[config.mk]
export PLATFORM = ihp-sg13g2
export DESIGN_NAME = fifo_rd_arbiter
export DESIGN_NICKNAME = d
export VERILOG_FILES = /design/src/rtl/fifo_rd_arbiter.sv
export SDC_FILE = /design/constraint.sdc
export NUM_CORES = 1
export LEC_CHECK = 0
export ABC_AREA = 1
export BUFFER_PORTS_ARGS = -buffer_cell sg13g2_buf_4
export CORE_MARGIN = 35
export CORE_UTILIZATION = 55
export CTS_BUF_LIST = sg13g2_buf_8
export DETAILED_ROUTE_END_ITERATION = 6
export GPL_TIMING_DRIVEN = 1
export PLACE_DENSITY = 0.83
export RECOVER_POWER = 50
export REMOVE_ABC_BUFFERS = 1
export SLEW_MARGIN = 20
export SYNTH_ARGS = -nofsm -noshare
export SYNTH_HDL_FRONTEND = slang
export SYNTH_SLANG_ARGS = --single-unit
[constraint.sdc]
create_clock -name rclk -period 1.36 [get_ports rclk]
set_clock_uncertainty 0.1 [all_clocks]
set_input_delay 0.068 -clock rclk [delete_from_list [all_inputs] [get_ports rclk]]
set_output_delay 0.068 -clock rclk [all_outputs]
set_load 0.02 [all_outputs]
[src/rtl/fifo_rd_arbiter.sv]
`timescale 1ns/1ps
// fifo_rd_arbiter: round-robin burst arbiter sharing the async FIFO read port among NREQ consumers.
// The owner keeps the port for up to BURST pops and loses it early on a dropped request or a long empty stall.
module fifo_rd_arbiter #(
  parameter int DSIZE     = 8,
  parameter int NREQ      = 4,
  parameter int BURST     = 4,
  parameter int STALL_MAX = 8,
  localparam int LW = $clog2(NREQ),
  localparam int BW = $clog2(BURST + 1),
  localparam int SW = $clog2(STALL_MAX + 1)
) (
  input  logic             rclk,
  input  logic             rrst,
  input  logic             rempty,
  input  logic [DSIZE-1:0] rdata,
  output logic             rinc,
  input  logic [NREQ-1:0]  req,
  output logic [NREQ-1:0]  gnt,
  output logic [DSIZE-1:0] out_data,
  output logic [NREQ-1:0]  out_valid,
  output logic             busy,
  output logic             dbg_state,
  output logic [BW-1:0]    dbg_beat,
  output logic [SW-1:0]    dbg_stall,
  output logic [LW-1:0]    dbg_last
);
  typedef enum logic {S_IDLE = 1'b0, S_XFER = 1'b1} state_t;

  state_t           r_state;
  logic [NREQ-1:0]  r_gnt;
  logic [NREQ-1:0]  r_valid;
  logic [DSIZE-1:0] r_data;
  logic             r_busy;
  logic [LW-1:0]    r_owner;
  logic [LW-1:0]    r_last;
  logic [BW-1:0]    r_beat;
  logic [SW-1:0]    r_stall;

  logic [LW-1:0]    w_pick;
  logic [LW-1:0]    w_cand;
  logic             w_found;
  logic             w_owner_req;
  logic             w_pop;
  logic             w_release;
  logic [NREQ-1:0]  w_owner_oh;
  logic [NREQ-1:0]  w_pick_oh;

  // Round-robin scan starting just after the previous owner, wrapping around.
  always_comb begin
    w_pick  = r_last;
    w_found = 1'b0;
    w_cand  = '0;
    for (int k = 1; k <= NREQ; k++) begin
      w_cand = LW'((int'(r_last) + k) % NREQ);
      if (!w_found && req[w_cand]) begin
        w_found = 1'b1;
        w_pick  = w_cand;
      end
    end
  end

  assign w_owner_req = req[r_owner];
  assign w_owner_oh  = NREQ'(1) << r_owner;
  assign w_pick_oh   = NREQ'(1) << w_pick;

  // Handshake: rinc pops the FIFO head in the same cycle (only when rempty==0, so no underflow);
  // out_valid is a one-cycle, one-hot strobe for out_data with no back-pressure from consumers.
  assign w_pop     = (r_state == S_XFER) && !rempty && w_owner_req;
  assign w_release = (r_state == S_XFER) &&
                     ((w_pop && (r_beat == BW'(BURST - 1))) ||
                      !w_owner_req ||
                      (rempty && (r_stall == SW'(STALL_MAX - 1))));

  always_ff @(posedge rclk or posedge rrst) begin
    if (rrst) begin
      r_state <= S_IDLE;
      r_gnt   <= '0;
      r_valid <= '0;
      r_data  <= '0;
      r_busy  <= 1'b0;
      r_owner <= '0;
      r_last  <= LW'(NREQ - 1);
      r_beat  <= '0;
      r_stall <= '0;
    end else begin
      r_valid <= '0;
      if (r_state == S_IDLE) begin
        if (w_found && !rempty) begin
          r_state <= S_XFER;
          r_owner <= w_pick;
          r_gnt   <= w_pick_oh;
          r_busy  <= 1'b1;
          r_beat  <= '0;
          r_stall <= '0;
        end
      end else begin
        if (w_pop) begin
          r_data  <= rdata;
          r_valid <= w_owner_oh;
          r_beat  <= r_beat + 1'b1;
          r_stall <= '0;
        end else if (w_owner_req) begin
          r_stall <= r_stall + 1'b1;
        end
        // Counters stop at BURST / STALL_MAX on release and restart on the next grant.
        if (w_release) begin
          r_state <= S_IDLE;
          r_gnt   <= '0;
          r_busy  <= 1'b0;
          r_last  <= r_owner;
        end
      end
    end
  end

  assign rinc      = w_pop;
  assign gnt       = r_gnt;
  assign out_data  = r_data;
  assign out_valid = r_valid;
  assign busy      = r_busy;
  assign dbg_state = (r_state == S_XFER);
  assign dbg_beat  = r_beat;
  assign dbg_stall = r_stall;
  assign dbg_last  = r_last;

endmodule
==> results of run 1 <==
cell families (layout without fill, tap and decap cells):
family | after synthesis | count (layout)
AO/OA/AOI/OAI | 15 | 15
XOR/XNOR | 3 | 3
buffers and inverters | 23 | 105
flip-flops | 29 | 29
multiplexers | 8 | 8
AND/OR/NAND/NOR | 118 | 118
layer usage:
| layer | up-vias | part of all wire | global-route usage |
|---|---|---|---|
| Metal1 | 818 | - | - |
| Metal3 | 71 | 0.40 | 0.0690 |
| Metal2 | 713 | 0.55 | 0.129 |
| Metal4 | 0 | 0.049 | 0 |
| Metal5 | - | 0 | 0 |
final cells by class:
type,count,share of cell area
multi-input cells,144,0.338
repair buffers,74,0.215
flip-flops and latches,29,0.361
clock buffers,9,0.0537
inverters,19,0.0275
clock inverters,3,0.00413
registers in the layout, summed over array words and instances, names as in the netlist:
register	cells
dbg_last	2
r_owner	2
dbg_stall	4
out_data	8
gnt	4
dbg_state	1
busy	1
dbg_beat	3
out_valid	4
cell usage after synthesis:
library cell and count:
mux2_1 8, nor2_2 3, nand2b_1 1, a21oi_2 1, nor2b_1 6, nor2_1 14, a21oi_1 5, nand2_2 5
nor3_2 1, nand3_1 20, buf_4 1, nand4_1 1, inv_1 18, xnor2_1 2, o21ai_1 9, inv_2 1
nand2_1 62, xor2_1 1, nor3_1 5, buf_8 3, dfrbpq_1 29
through the flow:
| step | setup slack (ns) | util | setup TNS [ns] | instances | instance area [µm²] |
|---|---|---|---|---|---|
| global placement | 0.0624 | 0.733 | 0 | 255 | 3610 |
| global route | -0.0464 | 0.801 | -0.366 | 278 | 3950 |
| CTS | 0.00183 | 0.792 | 0 | 270 | 3900 |
| floorplan | -0.273 | - | -3.55 | 192 | 2810 |
| finish | 0.0200 | 0.801 | 0 | 278 | 3950 |
| detailed placement | -0.00549 | 0.733 | -0.00957 | 255 | 3610 |
repair_timing:
item | in CTS | in global routing
pin swaps | 0 | 7
hold endpoints to repair | 3 | 1
hold buffers | 3 | 1
gates resized for setup | 4 | 24
setup buffers | 0 | 7
endpoints found under the setup margin | 9 | 28
how the worst max path moves through the flow:
stage / end / slack, ns / start
3_5_place_dp: gnt[1] / -0.005 / dbg_last[0]
2_1_floorplan: dbg_beat[1] / -0.27 / dbg_last[0]
6_report: dbg_stall[2] / 0.02 / dbg_last[0]
5_1_grt: dbg_last[0] / -0.05 / dbg_stall[0]
3_3_place_gp: gnt[1] / 0.06 / dbg_last[0]
4_1_cts: r_owner[1] / 0.002 / dbg_last[0]
worst max-delay path, stage by stage, from the launching register on:
cell	delay, ns
dfrbpq_2	0.19
buf_8	0.09
xnor2_1	0.13
nand2_2	0.07
nand2_2	0.09
a21oi_2	0.10
nand2_2	0.06
nand3_1	0.07
buf_4	0.13
buf_2	0.09
nand3_1	0.06
nand2_1	0.05
report_power, final:
part / internal (W) / switching [W] / total (W)
clock network: 0.000490 / 0.000247 / 0.000737
logic: 0.000879 / 0.00112 / 0.00200
registers: 0.00162 / 0.000187 / 0.00181
==> summary.md, run 1 <==
| Metric | Value |
|---|---|
| Period Utilization, post-route | `0.985` |
| Count of final setup violators | `0` |
| Fraction of synthesized cell area in xor and xnor cells | `0.0150` |
| I/O pins | `43` |
| Worst setup EP type | `register` |
| Antenna cell count | `0` |
| Core ar. | `0.00493 mm²` |
| First-pass GRT wire length | `10300 µm` |
| Most common cell after layout, fill and taps aside | `nand2_1` |
| RePlAce Congestion | `0.531` |
| Post-synthesis simple-gate area fraction | `0.330` |
| Antenna violations before repair | `0` |
| Num CTS Buffers | `9` |
| Std cell rows | `18` |
| Fin. max-slew vios | `0` |
| Vias in the first global route | `1497` |
| Gr ovfl total | `0` |
| Reg2reg setup slack | `0.02 ns` |
| Dpl hpwl | `5610 µm` |
| Area Growth Syn to Fin | `36.4%` |
| Tapcells | `0` |
| Fmax | `about 750 MHz` |
| Crit path launch type | `register` |
| Area occupied by multi-input gates | `roughly 0.0013 mm²` |
| Reg2reg path depth | `11` |
| RSZ-0062 raised after global routing | `true` |
| Gr usage total | `0.0479` |
| Worst EP required | `between 1 and 1.5 ns` |
| Via-to-Cell Ratio | `5.76` |
| Max FO, Critical Path | `8` |
| DRT antenna net count | `0` |
| Avg Cell Area, Syn | `14.8 µm²` |
| Die area | `0.0203 mm²` |
| Fin crit period | `between 1 and 1.5 ns` |
| Worst skew pair latency | `0.17 ns` |
| Port Buf Inserts | `42` |
| Final Hold Vio Count | `0` |
| Fraction of layout cells with a size suffix above 1 | `0.277` |
| Final Net Count | `292` |
| Die width | `143 µm` |
| Max IR drop VDD | `~23 mV` |
| Slew Limit Headroom | `0.903` |
| Mapped cell area | `0.00290 mm²` |
| Status | `completed` |
| WHS Path Cells | `2` |
| Maxcap violations | `0` |
| Most frequent cells in the layout | `53 x nand2_1, 32 x buf_1, 29 x buf_4` |
| Reg-to-Reg Start | `dbg_last[0]` |
| DR WL Metal3 | `about 2900 µm` |
| Post-synthesis sequential area ratio | `0.490` |
| Hold path start | `rdata[7]` |
| Synth unique cells | `21` |
| Total Wirelength | `7180 µm` |
| Die Y | `143 µm` |
| Fill count | `196` |
| Tot Pwr | `0.00455 W` |
| CTS tree | `built` |
| CTS HTree Levels | `3` |
| DRC Markers | `0` |
| Synth top area cells | `dfrbpq_1 49%, nand2_1 16%, nand3_1 6.3%` |
| Largest family of logic cells by synthesized area | `simple AND/OR/NAND/NOR gates` |
| Cells after Synth | `196` |
| Clk buf depth | `2` |
| Reg-to-Reg End | `dbg_stall[2]` |
| Pin count of the biggest net entering global routing | `9` |
| FF+latch area | `between 0.001 and 0.0015 mm²` |
| Pwr/cell area | `approximately 1200 mW/mm²` |
| Clk slew on worst S/H paths | `approximately 0.03 ns` |
| Yosys warning count | `1` |
| Max-fanout violation count | `0` |
| #FFs+latches synth | `29` |
| Compound-gate portion of the synthesized area | `0.0488` |
| Multiplexer share of the synthesized area | `0.0501` |
| Clock sinks | `29` |
| Worst-margin pin slew | `0.244 ns` |
| Crit Path Class | `register to register` |
| Metal4 WL | `about 350 µm` |
| Worst Hold Class | `input port to register` |
| Root Driver | `buf_8` |
| Via Count | `1602` |
| DRT Pass-1 Iters | `4` |
| Synth area leader | `dfrbpq_1` |
| Hold Path Sink | `out_data[7]` |
| WP data arrival | `1.28 ns` |
| Wl on Metal2 | `3950 µm` |
| Hold Slack | `a little under 0.004 ns` |
| Wire per inst | `25.8 µm` |
| Initial DRC Count | `122` |
| Static Leakage | `96.2 nW` |
| Post-synth top area share | `0.490` |
| Initial core utilization | `0.588` |
(Power assumes the default switching activity.)
==> inputs of run 2 (changes only) <==
- CELL_PAD_IN_SITES_DETAIL_PLACEMENT: not set -> 0
- CELL_PAD_IN_SITES_GLOBAL_PLACEMENT: not set -> 1
- CORE_UTILIZATION: 55 -> 42
- CTS_CLUSTER_SIZE: not set -> 5
- PLACE_DENSITY: 0.83 -> not set
- PLACE_DENSITY_LB_ADDON: not set -> 0.1
==> run 2 against run 1 <==
  * The flow now finishes with violations (setup timing)
  * Design area up 6.2%
  * Register-to-register slack worse by 0.02 ns
  * Setup slack worse by 0.024 ns
  * Flip-flop and latch count did not move
  * Sequential power about the same
  * Routed wire length fell by 4.5%
  * Global-route usage fell by 1.1 points
  * Critical path type unchanged
  * Largest power group unchanged
  * Highest routed layer unchanged
==> summary.md, run 2 (synthesized netlist as in run 1, its figures left out) <==
| Metric | Value |
|---|---|
| First-pass GRT wire length | `between 9000 and 10000 µm` |
| Count of final setup violators | `3` |
| Die width | `around 150 µm` |
| Die Y | `153 µm` |
| Clk slew on worst S/H paths | `0.02 ns` |
| Status | `finished, violations left` |
| CTS HTree Levels | `3` |
| Worst EP required | `approximately 1.3 ns` |
| PnR worst setup slack | `-0.00385 ns` |
| Dpl hpwl | `between 5000 and 6000 µm` |
| Max IR drop VDD | `between 20 and 25 mV` |
| Most common cell after layout, fill and taps aside | `nand2_1` |
| Static Leakage | `178 nW` |
| Worst Hold Class | `input port to register` |
| DRT antenna net count | `0` |
| Crit path launch type | `register` |
| Wl on Metal2 | `3760 µm` |
| Gr usage total | `0.0373` |
| Wire per inst | `23.7 µm` |
| Maxcap violations | `0` |
| Fraction of layout cells with a size suffix above 1 | `0.332` |
| Final Net Count | `303` |
| I/O pins | `between 40 and 50` |
| Initial core utilization | `0.442` |
| RePlAce Congestion | `0.560` |
| Vias in the first global route | `1525` |
| Initial DRC Count | `110` |
| RSZ-0062 raised after global routing | `true` |
| Final Hold Vio Count | `0` |
| Max-fanout violation count | `0` |
| Total Wirelength | `roughly 6900 µm` |
| Clock sinks | `29` |
| Via Count | `between 1500 and 2000` |
| Area Growth Syn to Fin | `44.9%` |
| Worst skew pair latency | `0.16 ns` |
| Fmax | `733 MHz` |
| DRT Pass-1 Iters | `4` |
| Worst-margin pin slew | `between 0.2 and 0.25 ns` |
| Metal4 WL | `196 µm` |
| Pin count of the biggest net entering global routing | `9` |
| Worst setup EP type | `register` |
| Num CTS Buffers | `9` |
| Pwr/cell area | `1160 mW/mm²` |
| Crit Path Class | `register to register` |
| WP data arrival | `1.31 ns` |
| Failing checks | `setup timing` |
| Most frequent cells in the layout | `45 x nand2_1, 35 x buf_4, 34 x buf_1` |
| Final TNS setup | `-0.00821 ns` |
| Period Utilization, post-route | `1.00` |
| Via-to-Cell Ratio | `5.37` |
| Max FO, Critical Path | `6` |
| Root Driver | `buf_8` |
| Antenna cell count | `0` |
| Die area | `0.0234 mm²` |
| Max reg flops | `8` |
| Core ar. | `between 0.006 and 0.007 mm²` |
| Clk buf depth | `2` |
| Port Buf Inserts | `42` |
| Post-Place Worst Slack | `-0.0573 ns` |
| DRC Markers | `0` |
| Fin crit period | `1.36 ns` |
| CTS tree | `built` |
| Gr ovfl total | `0` |
| Std cell rows | `21` |
| Tapcells | `0` |
| Slew Limit Headroom | `0.903` |
| DR WL Metal3 | `about 2900 µm` |
| Fin. max-slew vios | `0` |
| Antenna violations before repair | `0` |
run 2: cell types whose count changed in the layout (fill, tap and decap cells not counted), sizes merged:
cell,before,now
buf,78,89
run 2: final timing paths:
check	startpoint	endpoint	slack [ns]	depth (start not counted)
setup / recovery	dbg_last[0]	gnt[0]	-0.004	11
hold / removal	rdata[4]	out_data[4]	0.006	2
setup reg to reg	dbg_last[0]	gnt[0]	-0.004	11
hold reg to reg	busy	busy	0.19	2
max in group asynchronous	rrst	gnt[3]	0.65	3
min in group asynchronous	rrst	out_data[1]	0.20	2
run 2: area by class of cell:
cell class,count,area (µm²)
multi-input combinational,144,1390
clock inverter,3,16.3
inverter,19,109
fill,348,2360
timing repair buffer,85,1050
clock buffer,9,212
sequential,29,1420
run 2: power breakdown:
group / total (W) / switching (W) / internal [W]
clock: 0.000730 / 0.000240 / 0.000490
combinational: 0.00237 / 0.00122 / 0.00115
sequential: 0.00178 / 0.000165 / 0.00161
run 2: worst max-delay path: stages (launching register included):
cell and delay (ns):
dfrbpq_2 0.22, buf_8 0.09, xnor2_1 0.14, nand2_2 0.08, nand2_2 0.09, buf_1 0.10, nor3_2 0.08, nor2_2 0.05
nor2_2 0.08, nor2b_2 0.12, nand2_2 0.05, nand2_1 0.04
run 2: per-stage QoR:
stage | hold WS, ns | std cells | total power (W) | cell area [µm²] | utilization
2_1_floorplan | 0.0767 | 192 | 0.00286 | 2810 | -
3_3_place_gp | 0.159 | 262 | 0.00364 | 3650 | 0.557
3_5_place_dp | 0.166 | 262 | 0.00368 | 3650 | 0.557
4_1_cts | 0.00285 | 278 | 0.00446 | 3960 | 0.604
5_1_grt | 0.000164 | 289 | 0.00515 | 4200 | 0.641
6_report | 0.00643 | 289 | 0.00488 | 4200 | 0.641
run 2: layer usage:
| metal | part of all wire | global-route usage | vias up |
|---|---|---|---|
| Metal3 | 0.42 | 0.0613 | 33 |
| Metal5 | 0 | 0 | - |
| Metal2 | 0.55 | 0.0909 | 684 |
| Metal1 | - | - | 834 |
| Metal4 | 0.029 | 0 | 0 |
run 2: repair_timing:
action                                 in CTS  in global routing
endpoints found under the hold margin       4                  0
pin swaps                                   0                 22
gates resized for setup                     4                 42
setup endpoints to repair                  13                 23
setup buffers                               0                 11
hold buffers                                4                  0
